===== src/rtl/memory_bus_arbiter_pkg.sv =====
// Shared types for the multi-core memory bus arbiter: FSM states, physical
// address type and the latched request record.
package memory_bus_pkg;

  localparam int PHYS_ADDR_W   = 21;
  localparam int MAX_DATA_W    = 64;
  localparam int MAX_CORE_ID_W = 4;

  typedef logic [PHYS_ADDR_W-1:0] phys_memory_address_t;

  typedef enum logic [1:0] {
    IDLE    = 2'd0,
    ISSUE   = 2'd1,
    WAIT    = 2'd2,
    RESPOND = 2'd3
  } arb_state_t;

  typedef struct packed {
    logic                     write;
    phys_memory_address_t     addr;
    logic [MAX_DATA_W-1:0]    wdata;
    logic [MAX_CORE_ID_W-1:0] core;
  } mem_req_t;

  // Width of a core index; a single core still needs one bit.
  function automatic int core_id_w(input int n);
    return (n > 1) ? $clog2(n) : 1;
  endfunction

endpackage


===== src/rtl/memory_bus_arbiter_if.sv =====
// Per-core request/response channels plus the shared DRAM bus, as seen by the
// arbiter (slave) and by the cores/DRAM around it (master).
interface memory_bus_arbiter_if #(
  parameter int NUM_CORES = 4,
  parameter int ADDR_W    = 21,
  parameter int DATA_W    = 64
);
  localparam int CORE_ID_W = memory_bus_pkg::core_id_w(NUM_CORES);

  logic [NUM_CORES-1:0]        req_valid;
  logic [NUM_CORES-1:0]        req_ready;
  logic [NUM_CORES-1:0]        req_write;
  logic [NUM_CORES*ADDR_W-1:0] req_addr;
  logic [NUM_CORES*DATA_W-1:0] req_wdata;
  logic [NUM_CORES-1:0]        resp_valid;
  logic                        resp_err;
  logic [DATA_W-1:0]           resp_rdata;
  logic                        mem_req_valid;
  logic                        mem_req_ready;
  logic                        mem_req_write;
  logic [ADDR_W-1:0]           mem_req_addr;
  logic [DATA_W-1:0]           mem_req_wdata;
  logic [CORE_ID_W-1:0]        mem_req_core;
  logic                        mem_resp_valid;
  logic [DATA_W-1:0]           mem_resp_rdata;
  logic                        busy;

  modport slave (
    input  req_valid, req_write, req_addr, req_wdata,
    input  mem_req_ready, mem_resp_valid, mem_resp_rdata,
    output req_ready, resp_valid, resp_err, resp_rdata,
    output mem_req_valid, mem_req_write, mem_req_addr, mem_req_wdata, mem_req_core,
    output busy
  );

  modport master (
    output req_valid, req_write, req_addr, req_wdata,
    output mem_req_ready, mem_resp_valid, mem_resp_rdata,
    input  req_ready, resp_valid, resp_err, resp_rdata,
    input  mem_req_valid, mem_req_write, mem_req_addr, mem_req_wdata, mem_req_core,
    input  busy
  );

endinterface


===== src/rtl/memory_bus_arbiter_rr_priority_picker.sv =====
// Round-robin priority picker: first asserted request scanning from rr_ptr
// upward, wrapping modulo NUM_CORES. Purely combinational.
module rr_priority_picker #(
  parameter int NUM_CORES = 4,
  parameter int IDX_W     = memory_bus_pkg::core_id_w(NUM_CORES)
) (
  input  logic [NUM_CORES-1:0] req,
  input  logic [IDX_W-1:0]     rr_ptr,
  output logic [NUM_CORES-1:0] grant,
  output logic [IDX_W-1:0]     grant_idx
);

  // One spare bit so rr_ptr + i can exceed NUM_CORES-1 before wrapping.
  logic [IDX_W:0] pos;
  logic           found;

  always_comb begin
    grant     = '0;
    grant_idx = '0;
    found     = 1'b0;
    pos       = '0;
    for (int i = 0; i < NUM_CORES; i++) begin
      pos = {1'b0, rr_ptr} + (IDX_W+1)'(i);
      if (pos >= (IDX_W+1)'(NUM_CORES)) pos = pos - (IDX_W+1)'(NUM_CORES);
      if (!found && req[pos[IDX_W-1:0]]) begin
        found                  = 1'b1;
        grant[pos[IDX_W-1:0]]  = 1'b1;
        grant_idx              = pos[IDX_W-1:0];
      end
    end
  end

endmodule


===== src/rtl/memory_bus_arbiter.sv =====
// Round-robin arbiter of NUM_CORES request channels onto one DRAM bus with a
// single outstanding transaction and a per-transaction response timeout.
module memory_bus_arbiter import memory_bus_pkg::*; #(
  parameter int NUM_CORES      = 4,
  parameter int ADDR_W         = 21,
  parameter int DATA_W         = 64,
  parameter int TIMEOUT_CYCLES = 1024
) (
  input logic                 clk,
  input logic                 reset,
  memory_bus_arbiter_if.slave bus
);

  localparam int IDX_W = core_id_w(NUM_CORES);
  localparam int CNT_W = (TIMEOUT_CYCLES > 1) ? $clog2(TIMEOUT_CYCLES) : 1;
  localparam logic [CNT_W-1:0] CNT_LAST =
    CNT_W'((TIMEOUT_CYCLES > 0) ? TIMEOUT_CYCLES - 1 : 0);

  if (ADDR_W != PHYS_ADDR_W || DATA_W > MAX_DATA_W || NUM_CORES < 1 || NUM_CORES > 16)
  begin : g_bad_params
    $error("memory_bus_arbiter: unsupported ADDR_W/DATA_W/NUM_CORES");
  end

  arb_state_t           state;
  logic [IDX_W-1:0]     rr_ptr;
  logic [IDX_W-1:0]     rr_next;
  logic [CNT_W-1:0]     cnt;
  logic                 err_q;
  mem_req_t             req_q;
  logic [DATA_W-1:0]    rdata_q;
  logic [NUM_CORES-1:0] grant;
  logic [IDX_W-1:0]     grant_idx;
  logic                 handshake;

  rr_priority_picker #(.NUM_CORES(NUM_CORES), .IDX_W(IDX_W)) u_picker (
    .req       (bus.req_valid),
    .rr_ptr    (rr_ptr),
    .grant     (grant),
    .grant_idx (grant_idx)
  );

  assign handshake = (state == IDLE) && (|bus.req_valid);

  always_comb begin
    rr_next = IDX_W'(req_q.core + 1'b1);
    if (req_q.core >= MAX_CORE_ID_W'(NUM_CORES - 1)) rr_next = '0;
  end

  always_ff @(posedge clk) begin
    if (reset) begin
      state  <= IDLE;
      rr_ptr <= '0;
      cnt    <= '0;
      err_q  <= 1'b0;
    end else begin
      unique case (state)
        IDLE: if (handshake) state <= ISSUE;
        ISSUE: if (bus.mem_req_ready) begin
          state <= WAIT;
          cnt   <= '0;
        end
        WAIT: begin
          cnt <= cnt + 1'b1;
          // A response arriving in the expiry cycle takes precedence over the timeout.
          if (bus.mem_resp_valid) begin
            err_q <= 1'b0;
            state <= RESPOND;
          end else if (TIMEOUT_CYCLES != 0 && cnt == CNT_LAST) begin
            err_q <= 1'b1;
            state <= RESPOND;
          end
        end
        RESPOND: begin
          rr_ptr <= rr_next;
          state  <= IDLE;
        end
        default: state <= IDLE;
      endcase
    end
  end

  // Owner (core field) is the only part of the latch that is reset.
  always_ff @(posedge clk) begin
    if (reset) begin
      req_q.core <= '0;
    end else if (handshake) begin
      req_q <= '{write: bus.req_write[grant_idx],
                 addr:  bus.req_addr[grant_idx*ADDR_W +: ADDR_W],
                 wdata: MAX_DATA_W'(bus.req_wdata[grant_idx*DATA_W +: DATA_W]),
                 core:  MAX_CORE_ID_W'(grant_idx)};
    end
  end

  always_ff @(posedge clk) begin
    if (state == WAIT) rdata_q <= bus.mem_resp_valid ? bus.mem_resp_rdata : '0;
  end

  // Every output is qualified by state, so unreset datapath latches never leak out.
  assign bus.req_ready     = (state == IDLE) ? grant : '0;
  assign bus.mem_req_valid = (state == ISSUE);
  assign bus.mem_req_write = (state == ISSUE) && req_q.write;
  assign bus.mem_req_addr  = (state == ISSUE) ? req_q.addr : '0;
  assign bus.mem_req_wdata = (state == ISSUE) ? req_q.wdata[DATA_W-1:0] : '0;
  assign bus.mem_req_core  = (state == ISSUE) ? req_q.core[IDX_W-1:0] : '0;
  assign bus.resp_valid    = (state == RESPOND) ? (NUM_CORES'(1) << req_q.core) : '0;
  assign bus.resp_err      = (state == RESPOND) && err_q;
  assign bus.resp_rdata    = (state == RESPOND) ? rdata_q : '0;
  assign bus.busy          = (state != IDLE);

endmodule


===== src/flat_wrapper.sv =====
// flat-port wrapper written by rule: the top's interface ports become plain ports
module memory_bus_arbiter_flat import memory_bus_pkg::*;
#(
  parameter int NUM_CORES      = 4,
  parameter int ADDR_W         = 21,
  parameter int DATA_W         = 64,
  parameter int TIMEOUT_CYCLES = 1024
)
  (clk, reset, bus_req_valid, bus_req_write, bus_req_addr, bus_req_wdata, bus_mem_req_ready, bus_mem_resp_valid, bus_mem_resp_rdata, bus_req_ready, bus_resp_valid, bus_resp_err, bus_resp_rdata, bus_mem_req_valid, bus_mem_req_write, bus_mem_req_addr, bus_mem_req_wdata, bus_mem_req_core, bus_busy);
  memory_bus_arbiter_if #(.NUM_CORES(NUM_CORES), .ADDR_W(ADDR_W), .DATA_W(DATA_W)) bus_i ();
  input logic clk;
  input logic reset;
  input wire logic [$bits(bus_i.req_valid)-1:0] bus_req_valid;
  input wire logic [$bits(bus_i.req_write)-1:0] bus_req_write;
  input wire logic [$bits(bus_i.req_addr)-1:0] bus_req_addr;
  input wire logic [$bits(bus_i.req_wdata)-1:0] bus_req_wdata;
  input wire logic [$bits(bus_i.mem_req_ready)-1:0] bus_mem_req_ready;
  input wire logic [$bits(bus_i.mem_resp_valid)-1:0] bus_mem_resp_valid;
  input wire logic [$bits(bus_i.mem_resp_rdata)-1:0] bus_mem_resp_rdata;
  output wire logic [$bits(bus_i.req_ready)-1:0] bus_req_ready;
  output wire logic [$bits(bus_i.resp_valid)-1:0] bus_resp_valid;
  output wire logic [$bits(bus_i.resp_err)-1:0] bus_resp_err;
  output wire logic [$bits(bus_i.resp_rdata)-1:0] bus_resp_rdata;
  output wire logic [$bits(bus_i.mem_req_valid)-1:0] bus_mem_req_valid;
  output wire logic [$bits(bus_i.mem_req_write)-1:0] bus_mem_req_write;
  output wire logic [$bits(bus_i.mem_req_addr)-1:0] bus_mem_req_addr;
  output wire logic [$bits(bus_i.mem_req_wdata)-1:0] bus_mem_req_wdata;
  output wire logic [$bits(bus_i.mem_req_core)-1:0] bus_mem_req_core;
  output wire logic [$bits(bus_i.busy)-1:0] bus_busy;
  assign bus_i.req_valid = bus_req_valid;
  assign bus_i.req_write = bus_req_write;
  assign bus_i.req_addr = bus_req_addr;
  assign bus_i.req_wdata = bus_req_wdata;
  assign bus_i.mem_req_ready = bus_mem_req_ready;
  assign bus_i.mem_resp_valid = bus_mem_resp_valid;
  assign bus_i.mem_resp_rdata = bus_mem_resp_rdata;
  assign bus_req_ready = bus_i.req_ready;
  assign bus_resp_valid = bus_i.resp_valid;
  assign bus_resp_err = bus_i.resp_err;
  assign bus_resp_rdata = bus_i.resp_rdata;
  assign bus_mem_req_valid = bus_i.mem_req_valid;
  assign bus_mem_req_write = bus_i.mem_req_write;
  assign bus_mem_req_addr = bus_i.mem_req_addr;
  assign bus_mem_req_wdata = bus_i.mem_req_wdata;
  assign bus_mem_req_core = bus_i.mem_req_core;
  assign bus_busy = bus_i.busy;
  memory_bus_arbiter #(.NUM_CORES(NUM_CORES), .ADDR_W(ADDR_W), .DATA_W(DATA_W), .TIMEOUT_CYCLES(TIMEOUT_CYCLES)) u_core (.clk(clk), .reset(reset), .bus(bus_i));
endmodule

===== config.mk =====
export PLATFORM = ihp-sg13g2
export DESIGN_NAME = memory_bus_arbiter_flat
export DESIGN_NICKNAME = d
export VERILOG_FILES = /design/src/rtl/memory_bus_arbiter_pkg.sv /design/src/rtl/memory_bus_arbiter_if.sv /design/src/rtl/memory_bus_arbiter_rr_priority_picker.sv /design/src/rtl/memory_bus_arbiter.sv /design/src/flat_wrapper.sv
export SDC_FILE = /design/constraint.sdc
export NUM_CORES = 1
export LEC_CHECK = 0
export BUFFER_PORTS_ARGS = -buffer_cell sg13g2_buf_2
export CAP_MARGIN = 20
export CORE_UTILIZATION = 45
export DETAILED_ROUTE_END_ITERATION = 7
export GPL_TIMING_DRIVEN = 0
export PLACE_DENSITY_LB_ADDON = 0.1
export SYNTH_ARGS = -nofsm -noshare
export SYNTH_HDL_FRONTEND = slang
export SYNTH_SLANG_ARGS = --single-unit

===== constraint.sdc =====
create_clock -name clk -period 1.85 [get_ports clk]
set_input_delay 0.37 -clock clk [delete_from_list [all_inputs] [get_ports clk]]
set_output_delay 0.37 -clock clk [all_outputs]
set_load 0.03 [all_outputs]

# Word level (Yosys, flattened, before mapping)
# Cells that the tools add are included.
[classes] n_addsub=9 n_mul=1 magnitude_cmp=14 n_eq_ne=7 shifts=3 n_mux=49 n_bitwise=4 n_reduce_logical=22
[ops] operator="$shiftx 256x9->64" count=1
[ops] operator="$mux 64" count=2
[ops] operator="$shiftx 84x8->21" count=1
[ops] operator="$mux 2" count=14
[ops] operator="$mux 4" count=6
[ops] operator="$mux 21" count=1
[ops] operator="$pmux 10 s2" count=1
[ops] operator="$lt 2x3->1 const B" count=5
[ops] operator="$mux 1" count=14
[ops] operator="$or 4x4->4" count=3
[ops] operator="$add 10x1->10 const B" count=1
[ops] operator="$bmux 1 s2" count=5
[ops] operator="$eq 10x10->1 const B" count=1
[ops] operator="$logic_and 1x1->1" count=10
[ops] operator="$mux 10" count=1
[ops] operator="$ge 3x3->1 const B" count=3
[ops] operator="$demux 1 s2" count=4
[ops] operator="$ge 2x1->1 const B" count=4
[ops] operator="$pmux 2 s4" count=1
[ops] operator="$sub 2x1->2 const B" count=4
[ops] operator="$mul 2x5->7 const B" count=1
[ops] operator="$add 2x2->3 const B" count=2
[ops] operator="$reduce_and 2->1" count=3
[ops] operator="$reduce_bool 2->1" count=3
[ops] operator="15 further kinds" count=18
[totals] ff_bits=167 inputBits=416 out_inout_bits=163 elab_cells=118

# Depth between registers and ports, before layout
# Gate-level depths: netlist of run 1.
[logic_depth] ltp_word=16 depth_mapped=10 mapped_depth_nobuf=5

# Modules after synthesis
# A second synthesis of run 1 with hierarchy kept.
[hier_totals] hier_cells=887 area_unflattened_um2=17908.1
[modules_own_cells] module="memory_bus_arbiter" n_inst=1 cells_each=857 area_per_inst_um2=17596.1 seq_area_each_um2=8181.1
[modules_own_cells] module="rr_priority_picker" n_inst=1 cells_each=30 area_per_inst_um2=312.0 seq_area_each_um2=0.0

# Least setup slack after synthesis of run 1
# OpenSTA, ideal clock, no wires.
[synth_path] path_kind="input to register" start="in bus_req_valid[0]" end="reg u_core.req_q[10] in the netlist's numbering" setup_time_ns=0.116 arrival_ns=1.291 required_ns=1.734 slack_ns=0.443 path_stages=8 n_path_buf=3 path_cell_list="buf_16 > nor2b_2 > nor4_2 > buf_8 > buf_16 > o21ai_1 > a221oi_1 > or3_1"
[synth_via] elab_chain_len=13 elab_cells_between_ends=25 classes_between="shift (1); mux (15); reduce/logical (9)"
[synth_lines] item="start, declared" line_no="flat_wrapper.sv:13" text="input wire logic [$bits(bus_i.req_valid)-1:0] bus_req_valid;"
[synth_lines] item="$bmux 1 s2" line_no="memory_bus_arbiter_rr_priority_picker.sv:25" text="if (!found && req[pos[IDX_W-1:0]]) begin"
[synth_lines] item="$mux 1 (implied by the code)" line_no="memory_bus_arbiter_rr_priority_picker.sv:25"
[synth_lines] item="$mux 1" line_no="memory_bus_arbiter_rr_priority_picker.sv:25"
[synth_lines] item="$logic_not 1->1" line_no="memory_bus_arbiter_rr_priority_picker.sv:25"
[synth_lines] item="$logic_and 1x1->1" line_no="memory_bus_arbiter_rr_priority_picker.sv:25"
[synth_lines] item="$mux 1" line_no="memory_bus_arbiter_rr_priority_picker.sv:25"
[synth_lines] item="$logic_not 1->1" line_no="memory_bus_arbiter_rr_priority_picker.sv:25"
[synth_lines] item="$logic_and 1x1->1" line_no="memory_bus_arbiter_rr_priority_picker.sv:25"
[synth_lines] item="$mux 1" line_no="memory_bus_arbiter_rr_priority_picker.sv:25"
[synth_lines] item="$logic_not 1->1" line_no="memory_bus_arbiter_rr_priority_picker.sv:25"
[synth_lines] item="$logic_and 1x1->1" line_no="memory_bus_arbiter_rr_priority_picker.sv:25"
[synth_lines] item="$mux 2" line_no="memory_bus_arbiter_rr_priority_picker.sv:25"
[synth_lines] item="$shiftx 256x9->64" line_no="memory_bus_arbiter.sv:89" text="wdata: MAX_DATA_W'(bus.req_wdata[grant_idx*DATA_W +: DATA_W]),"
[synth_lines] item="end signal, assigned" line_no="memory_bus_arbiter.sv:87" text="req_q <= '{write: bus.req_write[grant_idx],"
[synth_lines] item="end, declared" line_no="memory_bus_arbiter.sv:29" text="mem_req_t req_q;"
# Several ways; a longest one is shown, not always the timed one. The select of a mux whose other input is x is not followed.
# A chain may end at the register's enable or synchronous reset.

# Worst setup path in the final report of run 1
[layout_path] start="reg u_core.state[1]" end="out bus_mem_req_wdata[54]"
[layout_via] elab_chain_len=2
[layout_lines] item="start, declared" line_no="memory_bus_arbiter.sv:24" text="arb_state_t state;"
[layout_lines] item="start signal, assigned" line_no="memory_bus_arbiter.sv:51" text="state <= IDLE;"
[layout_lines] item="start signal, assigned" line_no="memory_bus_arbiter.sv:57" text="IDLE: if (handshake) state <= ISSUE;"
[layout_lines] item="start signal, assigned" line_no="memory_bus_arbiter.sv:59" text="state <= WAIT;"
[layout_lines] item="$eq 2x1->1" line_no="memory_bus_arbiter.sv:103" text="assign bus.mem_req_wdata = (state == ISSUE) ? req_q.wdata[DATA_W-1:0] : '0;"
[layout_lines] item="$mux 64" line_no="memory_bus_arbiter.sv:103"
[layout_lines] item="end, declared" line_no="flat_wrapper.sv:27" text="output wire logic [$bits(bus_i.mem_req_wdata)-1:0] bus_mem_req_wdata;"
# No other way between the ends.

==> flow_summary.yaml, run 1 <==
cells_and_area:
  multi_input_comb_area_um2: 10600
  post-route-util_pct: 66.8
  nNetsFinal: 2879
  stdcell_count: 2468
  fill_cells: 2501
  drive_above_1_share_pct: 33.1
  regArea_um2: 8180
  post-route-cell-area_um2: 31400
  num_antenna_cells: 0
  areaGrowthSynthToFinish_pct: 46.2
placement:
  placed_cell_area_um2: 29100
  dp.cells: 2405
  numPortBuffers: 573
  globalplace.congestion: 0.650
  dp_hpwl_um: 65300
setup_path:
  cpMostUsedCell: "buf_8"
  endpoint_kind: "primary output"
  worstPathRequired_ns: 1.48
  crit_arrival_ns: 1.40
  worst_path_largest_cell_delay_ns: 0.18
  crit_chain: "buf_8, buf_4, nor2b_2, buf_8, buf_1, buf_8, and2_1, buf_2"
  cp_slowest_cell: "dfrbpq_1"
  crit_type: "reg2out"
  cp_max_fo: 8
  cp-start-kind: "register"
synth:
  synth-seq-cells: 167
  synth_most_common_cell: "nand3_1"
  synth_area_leader_cell: "dfrbpq_1"
  synth_ff_type: "dfrbpq_1"
  ys_seq_area_share_pct: 38.1
  ys_top_cells_by_count: "nand3_1 (242), o21ai_1 (241), dfrbpq_1 (167), a21oi_1 (95)"
  yosysTopAreaCellShare_pct: 38.1
  syn_avg_cell_area_um2: 14.3
  netlist_top_cells_area: "dfrbpq_1 (38%), nand3_1 (10%), o21ai_1 (10%)"
  synthCells: 1500
  ys_types: 35
  yosysWarningCount: 1
  netlist_area_um2: 21500
global_route:
  overflow: 0
  metal2_usage_pct: 36.6
  grt_use_metal4_pct: 0.790
  grt.total_usage_pct: 15.6
  grt_pass1_vias: 14500
  grt_pass1_wl_um: 112000
  grt_max_degree: 17
  grt_antenna_before_repair: 0
  use_metal3_pct: 26.0
  top_usage_layer: "Metal2"
pwr:
  powerDensity_nw_per_um2: 413
  p_sw_share_pct: 22.8
  seqPwrFrac_pct: 48.1
  combPwrFrac_pct: 21.8
  intPower_mw: 10.0
  ir_drop_mv: 12.9
  switching_power_mw: 2.96
  clkPwrFrac_pct: 30.1
  p_leak_nw: 1200
  finalPower_mw: 13.0
die:
  taps: 0
  rows: 57
  ios: 579
  die_h_um: 253
  start_util_pct: 45.7
  die_area_um2: 64200
  die_x_um: 253
  core_um2: 47000
clocking:
  path_clk_slew_ns: 0.03
  numCtsBuffers: 49
  clockBufferDepth: 3
  cts_tree: "done"
  clkSinkCount: 167
  clock_latency_ns: 0.38
  cts_max_level: 5
  ctsRootBufferMaster: "buf_8"
timing:
  finalCriticalPeriod_ns: 1.77
  fanout_violations: 1
  maxSlewViolCount: 0
  tightest_slew_ns: 0.262
  setup_violations: 0
  finalHoldWorstSlack_ns: 0.165
  final.period_utilization_pct: 95.6
  finalHoldViolCount: 0
  fmax_ghz: 0.565
  maxSlewHeadroom_pct: 89.6
  fin_worst_skew_ns: 0.0138
drt:
  routed-wl-metal4_um: 3860
  wl_um: 78400
  drcViolationCount: 0
  route.metal3.wl_um: 36800
  viasPerCell: 5.88
  drtIter0Drc: 995
  route.vias.total: 14500
  first_pass_iters: 6
  wl_metal2_um: 37800
  postRouteAntennaNets: 0
  post_drt_wl_per_cell_um: 31.8
run_status:
  violations: "fanout limit"
  status: "finished, violations left"
flow_run:
  cap_violations: 0
min_path:
  hp-class: "in2reg"
critical path: cells and delay by family (launching register included):
kind                   cells  cell delay [ns]
flip-flops                 1             0.18
AND/OR/NAND/NOR            2             0.18
buffers and inverters      6             0.66
sequential cells by signal (all words and copies together), names as in the netlist:
register,count
u_core.cnt,10
u_core.state,2
u_core.req_q,88
u_core.err_q,1
u_core.rr_ptr,2
u_core.rdata_q,64
area by class of cell:
class / count / area share (%)
Multi-Input combinational cell: 1078 / 33.9
Sequential cell: 167 / 26.1
Timing Repair Buffer: 749 / 22.4
Buffer: 179 / 7.55
Clock buffer: 49 / 4.79
Tie cell: 167 / 3.86
Inverter: 72 / 1.25
Clock inverter: 7 / 0.121
through the flow:
stage	TNS [ns]	setup WS [ns]
global route	-0.0483	-0.0152
global placement	0	0.0792
detailed placement	-70.20	-0.774
floorplan	0	0.443
finish	0	0.0816
CTS	0	0.00682
cell usage in the layout (no fill, tap or decap), types with 2 or more instances in the layout:
cell	n
or3_1	86
nor2_2	8
a21oi_2	6
tiehi	167
nand2_1	9
nor2b_1	90
dfrbpq_1	166
nor4_2	3
nor2b_2	4
buf_8	70
nand4_1	4
or2_1	4
buf_16	32
buf_4	39
and2_1	91
and3_1	2
buf_1	185
nand2b_1	6
inv_1	79
nor3_1	7
nor2_1	74
xnor2_1	4
a21o_1	5
nand3_1	242
nand3b_1	2
a221oi_1	88
o21ai_1	241
a21oi_1	90
xor2_1	5
buf_2	651
power groups by stage:
stage,logic [mW],clock network [mW],registers [mW]
after global placement,2.49,0,6.25
after detailed placement,2.65,0,6.27
after global routing,3.06,4.07,6.28
after floorplan,1.68,0,6.21
after CTS,2.73,3.91,6.23
final,2.83,3.90,6.24
per-layer routing:
layer | up-vias | part of all wire, %
Metal4 | 2 | 4.9
Metal1 | 7193 | -
Metal5 | - | 0.0013
Metal3 | 539 | 47
Metal2 | 6775 | 48
worst paths after layout:
check	cells past startpoint	slack, ns	from	end
worst max register to register	12	0.09	u_core.state[1]	u_core.req_q[65]
worst max-delay path	8	0.08	u_core.state[1]	bus_mem_req_wdata[54]
worst min-delay path	3	0.16	bus_mem_resp_rdata[23]	u_core.rdata_q[23]
worst min register to register	2	0.30	u_core.err_q	u_core.err_q
logic make-up after synthesis:
family,Yosys count,synth area share [%]
AO/OA/AOI/OAI,431,20.6
XOR/XNOR,9,0.609
buffers and inverters,254,12.6
flip-flops,167,38.1
other,1,0.0338
AND/OR/NAND/NOR,638,28.1
timing repair:
action	4_1_cts	5_1_grt
pin swaps	4	6
resized for setup	76	72
hold buffers	0	0
setup buffers	4	6
gates cloned	0	0
setup endpoints to repair	232	182
endpoints found under the hold margin	0	0
Note: power is estimated with default switching activity, not from simulation.
==> run 2, diff against run 1 <==
--- a/config.mk
+++ b/config.mk
@@ -13,4 +13,5 @@
 export PLACE_DENSITY_LB_ADDON = 0.1
 export SYNTH_ARGS = -nofsm -noshare
 export SYNTH_HDL_FRONTEND = slang
+export SYNTH_HIERARCHICAL = 1
 export SYNTH_SLANG_ARGS = --single-unit
==> run 2 against run 1 <==
The flow still finishes with violations (fanout limit). Clock skew down 0.0085 ns. Sequential cell count unchanged. Synthesized cell count down 41%. Synthesized area down 17%. Critical endpoint is now u_core/req_q[77]. Largest cell class unchanged. Largest power group unchanged. Highest routed layer unchanged.
==> flow_summary.yaml, run 2 <==
run_status:
  status: "finished, violations left"
  violations: "fanout limit"
die:
  taps: 0
  core_um2: 39200
  die_x_um: 234
  start_util_pct: 45.7
  die_area_um2: 55000
  rows: 52
  die_h_um: 234
  ios: 579
cells_and_area:
  final_common_cell: "buf_2"
  largest_register_ffs: 88
  post-route-cell-area_um2: 27400
  num_antenna_cells: 0
  nNetsFinal: 2171
  largest-register: "u_core/req_q"
  reg_top3: "u_core/req_q: 88 flops, u_core/rdata_q: 64 flops, u_core/cnt: 10 flops"
  areaGrowthSynthToFinish_pct: 52.8
  drive_above_1_share_pct: 40.5
  layout_common_cells: "buf_2 (573), tiehi (167), dfrbpq_1 (164)"
drt:
  post_drt_wl_per_cell_um: 31.9
  route.metal3.wl_um: 26900
  first_pass_iters: 4
  wl_um: 56100
  routed-wl-metal4_um: 925
  drcViolationCount: 0
  wl_metal2_um: 28300
  postRouteAntennaNets: 0
  route.vias.total: 9298
  drtIter0Drc: 529
  viasPerCell: 5.28
placement:
  dp_hpwl_um: 47400
  placed_cell_area_um2: 24900
  globalplace.congestion: 0.666
  numPortBuffers: 577
setup_path:
  worst_path_largest_cell_delay_ns: 0.24
  timing.rr.start: "u_core/rr_ptr[1]"
  cp-start-kind: "register"
  path_buf_inv: 7
  crit_arrival_ns: 2.03
  critPathTopFamily: "buffers and inverters"
  cp_max_fo: 8
  r2r_setup_slack_ns: 0.07
  endpoint_kind: "register"
  cpMostUsedCell: "buf_4"
  crit_chain: "buf_16, buf_4, mux2_1, a221oi_1, buf_4, buf_8, buf_8, buf_4, buf_16, mux4_1, mux2_1"
  crit_type: "reg2reg"
  r2r-end: "u_core/req_q[77]"
  worstSetupPathDepth: 11
  cp_slowest_cell: "mux4_1"
  reg2regPathDepth: 11
  worstPathRequired_ns: 2.10
synth:
  syn_avg_cell_area_um2: 20.2
  synth-seq-cells: 167
  ys_top_cells_by_count: "dfrbpq_1 (167), and2_1 (96), mux2_1 (87), mux4_1 (86), nor2_1 (83)"
  ys_seq_area_share_pct: 45.7
  ys_types: 32
  netlist_top_cells_area: "dfrbpq_1 (46%), mux4_1 (18%), mux2_1 (8.8%)"
  synth_ff_type: "dfrbpq_1"
  netlist_area_um2: 17900
  synth_area_leader_cell: "dfrbpq_1"
  synthCells: 887
  synth_most_common_cell: "dfrbpq_1"
  yosysTopAreaCellShare_pct: 45.7
  yosysWarningCount: 5
clocking:
  numCtsBuffers: 49
  clockBufferDepth: 3
  ctsHoldBuffers: 0
  clkSinkCount: 167
  cts_max_level: 5
  path_clk_slew_ns: 0.03
  ctsRootBufferMaster: "buf_8"
  cts_tree: "done"
  clock_latency_ns: 0.37
timing:
  finalHoldViolCount: 0
  maxSlewHeadroom_pct: 89.2
  fanout_violations: 1
  final.period_utilization_pct: 96.1
  tightest_slew_ns: 0.270
  fmax_ghz: 0.563
  finalCriticalPeriod_ns: 1.78
  setup_violations: 0
  fin_worst_skew_ns: 0.00532
  maxSlewViolCount: 0
global_route:
  grt_max_degree: 17
  grt_pass1_wl_um: 77900
  grt_antenna_before_repair: 0
  grt.total_usage_pct: 12.8
  overflow: 0
  grt_pass1_vias: 10100
min_path:
  holdPathEnd: "u_core/rdata_q[28]"
  min_path_cells: 3
  hp-class: "in2reg"
  hp-start: "bus_mem_resp_rdata[28]"
pwr:
  p_leak_nw: 967
  finalPower_mw: 13.4
  ir_drop_mv: 9.84
  powerDensity_nw_per_um2: 488
flow_run:
  cap_violations: 0
==> run 2: cell types whose count changed after synthesis, sizes merged, moves of 78 or more <==
cell | previous run | this run
nor2b | 94 | 5
mux2 | 0 | 88
or3 | 86 | 1
a221oi | 88 | 2
a21oi | 96 | 18
o21ai | 241 | 71
mux4 | 0 | 86
buf | 182 | 83
nand3 | 242 | 66
==> run 2: kinds of logic after synthesis <==
kind of cell | Yosys count | share of synthesized area, %
XOR/XNOR | 7 | 0.567
buffers and inverters | 158 | 7.94
flip-flops | 167 | 45.7
AO/OA/AOI/OAI | 94 | 4.86
multiplexers | 174 | 27.2
other | 1 | 0.0405
AND/OR/NAND/NOR | 286 | 13.7
==> run 2: timing repair <==
item                                    CTS  global route
pin swaps                                 1             1
resized for setup                       104            57
gates cloned                              0             0
endpoints found under the setup margin  223           162
setup buffers                             8             1
==> run 2: routing by layer <==
metal	global-route usage (%)	up-vias	share of wire, %
Metal1	-	4902	-
Metal4	0.206	4	1.6
Metal3	22.2	156	48
Metal2	29.5	4236	50
Metal5	0	-	0.011
==> run 2: how the worst max path moves through the flow <==
| stage | from | endpoint | slack, ns |
|---|---|---|---|
| final | u_core/rr_ptr[1] | u_core/req_q[77] | 0.07 |
| after global routing | u_core/rr_ptr[1] | u_core/req_q[77] | -0.002 |
| after CTS | u_core/state[0] | bus_mem_req_wdata[3] | 0.001 |
| after detailed placement | bus_req_valid[3] | u_core/req_q[85] | -0.73 |
| after global placement | bus_req_valid[3] | u_core/req_q[12] | -0.21 |
| after floorplan | bus_req_valid[3] | u_core/req_q[58] | 0.19 |
==> run 2: final cells by class <==
type | instances | area, µm²
inverter | 75 | 408
fill | 1853 | 11800
sequential | 167 | 8190
timing repair buffer | 656 | 6560
clock buffer | 49 | 1500
buffer | 78 | 1130
clock inverter | 7 | 38.1
tie | 167 | 1210
multi-input combinational | 561 | 8320
==> run 2: metrics by stage <==
step                hold slack [ns]  setup slack, ns  util (%)  cells  setup TNS [ns]
CTS                           0.138          0.00105      68.7   1761               0
finish                        0.170           0.0728      69.9   1760               0
detailed placement            0.278           -0.727      63.5   1700          -35.90
floorplan                     0.261            0.187         -   1053               0
global placement              0.276           -0.212      62.2   1630          -11.83
global route                  0.135         -0.00194      69.9   1760        -0.00313
==> run 2: worst min-delay path, cell delays in order <==
cell     delay, ns
buf_2         0.06
nand3_1       0.04
o21ai_1       0.04
==> run 2: power breakdown <==
group          switching, mW  internal [mW]
Sequential             0.258           6.32
Combinational           1.39           1.61
Clock                   1.21           2.57
==> run 3, diff against run 2 <==
--- a/config.mk
+++ b/config.mk
@@ -7,10 +7,11 @@
 export LEC_CHECK = 0
 export BUFFER_PORTS_ARGS = -buffer_cell sg13g2_buf_2
 export CAP_MARGIN = 20
+export CORE_ASPECT_RATIO = 2
 export CORE_UTILIZATION = 45
 export DETAILED_ROUTE_END_ITERATION = 7
 export GPL_TIMING_DRIVEN = 0
-export PLACE_DENSITY_LB_ADDON = 0.1
+export PLACE_DENSITY = 0.78
 export SYNTH_ARGS = -nofsm -noshare
 export SYNTH_HDL_FRONTEND = slang
 export SYNTH_HIERARCHICAL = 1
==> run 3 against run 2 <==
The flow still finishes with violations (fanout limit). Global-route usage is 0.42 points higher. Worst hold slack improved by 0.078 ns. Routed wire length increased by 2.5%. Largest power group unchanged. Power increased by 11%.
==> flow_summary.yaml, run 3 (synthesis results as in run 2) <==
setup_path:
  r2r_setup_slack_ns: 0.06
  crit_chain: "buf_16, buf_4, mux2_1, a221oi_1, buf_4, buf_1, buf_2, mux4_1, mux2_1"
  crit_start: "u_core/rr_ptr[1]"
  cp-endpoint: "u_core/req_q[52]"
  critPathTopFamily: "buffers and inverters"
  crit_arrival_ns: 1.95
  worst_path_largest_cell_delay_ns: 0.28
  path_buf_inv: 5
  cp_max_fo: 8
  worstPathRequired_ns: 2.02
  r2r-end: "u_core/req_q[52]"
  timing.rr.start: "u_core/rr_ptr[1]"
  cp-start-kind: "register"
  worstSetupPathDepth: 9
  cp_slowest_cell: "mux4_1"
  crit_type: "reg2reg"
  reg2regPathDepth: 9
  endpoint_kind: "register"
placement:
  post-place-ws_ns: -0.815
  globalplace.congestion: 0.678
  placed_cell_area_um2: 24800
  dp_hpwl_um: 46900
  numPortBuffers: 577
timing:
  final.period_utilization_pct: 96.6
  fin_worst_skew_ns: 0.0126
  setup_violations: 0
  maxSlewHeadroom_pct: 89.6
  fmax_ghz: 0.560
  tightest_slew_ns: 0.261
  finalHoldViolCount: 0
  setup_ws_ns: 0.0632
  fanout_violations: 1
  finalCriticalPeriod_ns: 1.79
  finalHoldWorstSlack_ns: 0.248
  maxSlewViolCount: 0
  setup_tns_ns: 0
clocking:
  path_clk_slew_ns: 0.02
  cts_max_level: 5
  cts_tree: "done"
  clock_latency_ns: 0.29
  clkSinkCount: 167
  ctsRootBufferMaster: "buf_16"
  clockBufferDepth: 3
  numCtsBuffers: 49
  ctsHoldBuffers: 0
drt:
  post_drt_wl_per_cell_um: 32.7
  route.vias.total: 9788
  postRouteAntennaNets: 0
  wl_um: 57500
  drtIter0Drc: 671
  viasPerCell: 5.56
  first_pass_iters: 5
  drcViolationCount: 0
cells_and_area:
  layout_common_cells: "buf_2 (587), tiehi (167), dfrbpq_1 (164)"
  largest_register_ffs: 88
  num_antenna_cells: 0
  fill_cells: 1703
  largest-register: "u_core/req_q"
  reg_top3: "u_core/req_q: 88 flops, u_core/rdata_q: 64 flops, u_core/cnt: 10 flops"
  areaGrowthSynthToFinish_pct: 56.0
  drive_above_1_share_pct: 40.6
  post-route-util_pct: 71.0
  nNetsFinal: 2171
  post-route-cell-area_um2: 27900
  final_common_cell: "buf_2"
pwr:
  combPwrFrac_pct: 20.0
  switching_power_mw: 3.06
  p_sw_share_pct: 20.7
  ir_drop_mv: 10.5
  powerDensity_nw_per_um2: 530
  seqPwrFrac_pct: 44.6
  clkPwrFrac_pct: 35.5
  intPower_mw: 11.7
  p_leak_nw: 984
die:
  die_h_um: 317
  rows: 74
  core_um2: 39300
  die_x_um: 176
  die_area_um2: 55800
  ios: 579
  taps: 0
  start_util_pct: 45.5
min_path:
  hp-class: "in2reg"
global_route:
  grt_antenna_before_repair: 0
  grt.total_usage_pct: 13.2
  grt_max_degree: 17
  grt_pass1_wl_um: 80400
  grt_pass1_vias: 9894
  overflow: 0
flow_run:
  cap_violations: 0
run_status:
  status: "finished, violations left"
  violations: "fanout limit"
[run 3: cell types whose count changed in the layout (fill, tap and decap cells not counted), moves of 3 or more]
cell    delta
buf_4     -10
buf_2     +14
nor2_2     +3
buf_16    +32
buf_8     -37
nor2_1     -3
[run 3: how the worst min path moves through the flow]
stage               cells after the start                   start            endpoint  slack [ns]
global route                            3  bus_mem_resp_rdata[56]  u_core/rdata_q[56]        0.22
detailed placement                      2            u_core/err_q        u_core/err_q        0.28
CTS                                     3  bus_mem_resp_rdata[56]  u_core/rdata_q[56]        0.21
global placement                        2            u_core/err_q        u_core/err_q        0.28
floorplan                               2            u_core/err_q        u_core/err_q        0.26
finish                                  3  bus_mem_resp_rdata[56]  u_core/rdata_q[56]        0.25
[run 3: worst register-to-register path: cells and delay by family, from the launching register on]
kind            cells  stage delay (ns)
mux                 3             0.58
buf+inv             5             0.74
flops               1             0.20
compound gates      1             0.16
[run 3: timing repair]
| item | CTS | global route |
|---|---|---|
| hold endpoints to repair | 0 | 0 |
| pin swaps | 0 | 0 |
| endpoints found under the setup margin | 203 | 128 |
| setup buffers | 5 | 2 |
| resized for setup | 86 | 53 |
[run 3: cell type report]
type,instances,area (µm²),share of cell area [%]
clock buffers,49,2220,7.96
repair buffers,654,6370,22.8
flip-flops and latches,167,8190,29.3
plain buffers,80,1170,4.20
tie cells,167,1210,4.34
multi-input cells,561,8330,29.8
inverters,75,408,1.46
clock inverters,7,38.1,0.136
[run 3: per-stage QoR]
step                      std cells  total power [mW]
final                          1760              14.8
after global routing           1760              15.3
after CTS                      1758              14.7
after detailed placement       1697              9.35
after global placement         1630              9.19
after floorplan                1053              8.34
[run 3: metal layers]
metal   global-route usage (%)  wire length [µm]  vias up
Metal1                       -                 -     4921
Metal2                    32.5             29400     4480
Metal3                    20.5             25300      383
Metal4                    1.08              2810        4
Metal5                       0                33        -
[run 3: power by group through the flow]
stage	clock (mW)	combinational, mW	sequential (mW)
after global placement	0	2.61	6.58
after global routing	5.43	3.16	6.66
after CTS	5.27	2.84	6.59
after detailed placement	0	2.73	6.62
after floorplan	0	1.82	6.52
final	5.25	2.96	6.59
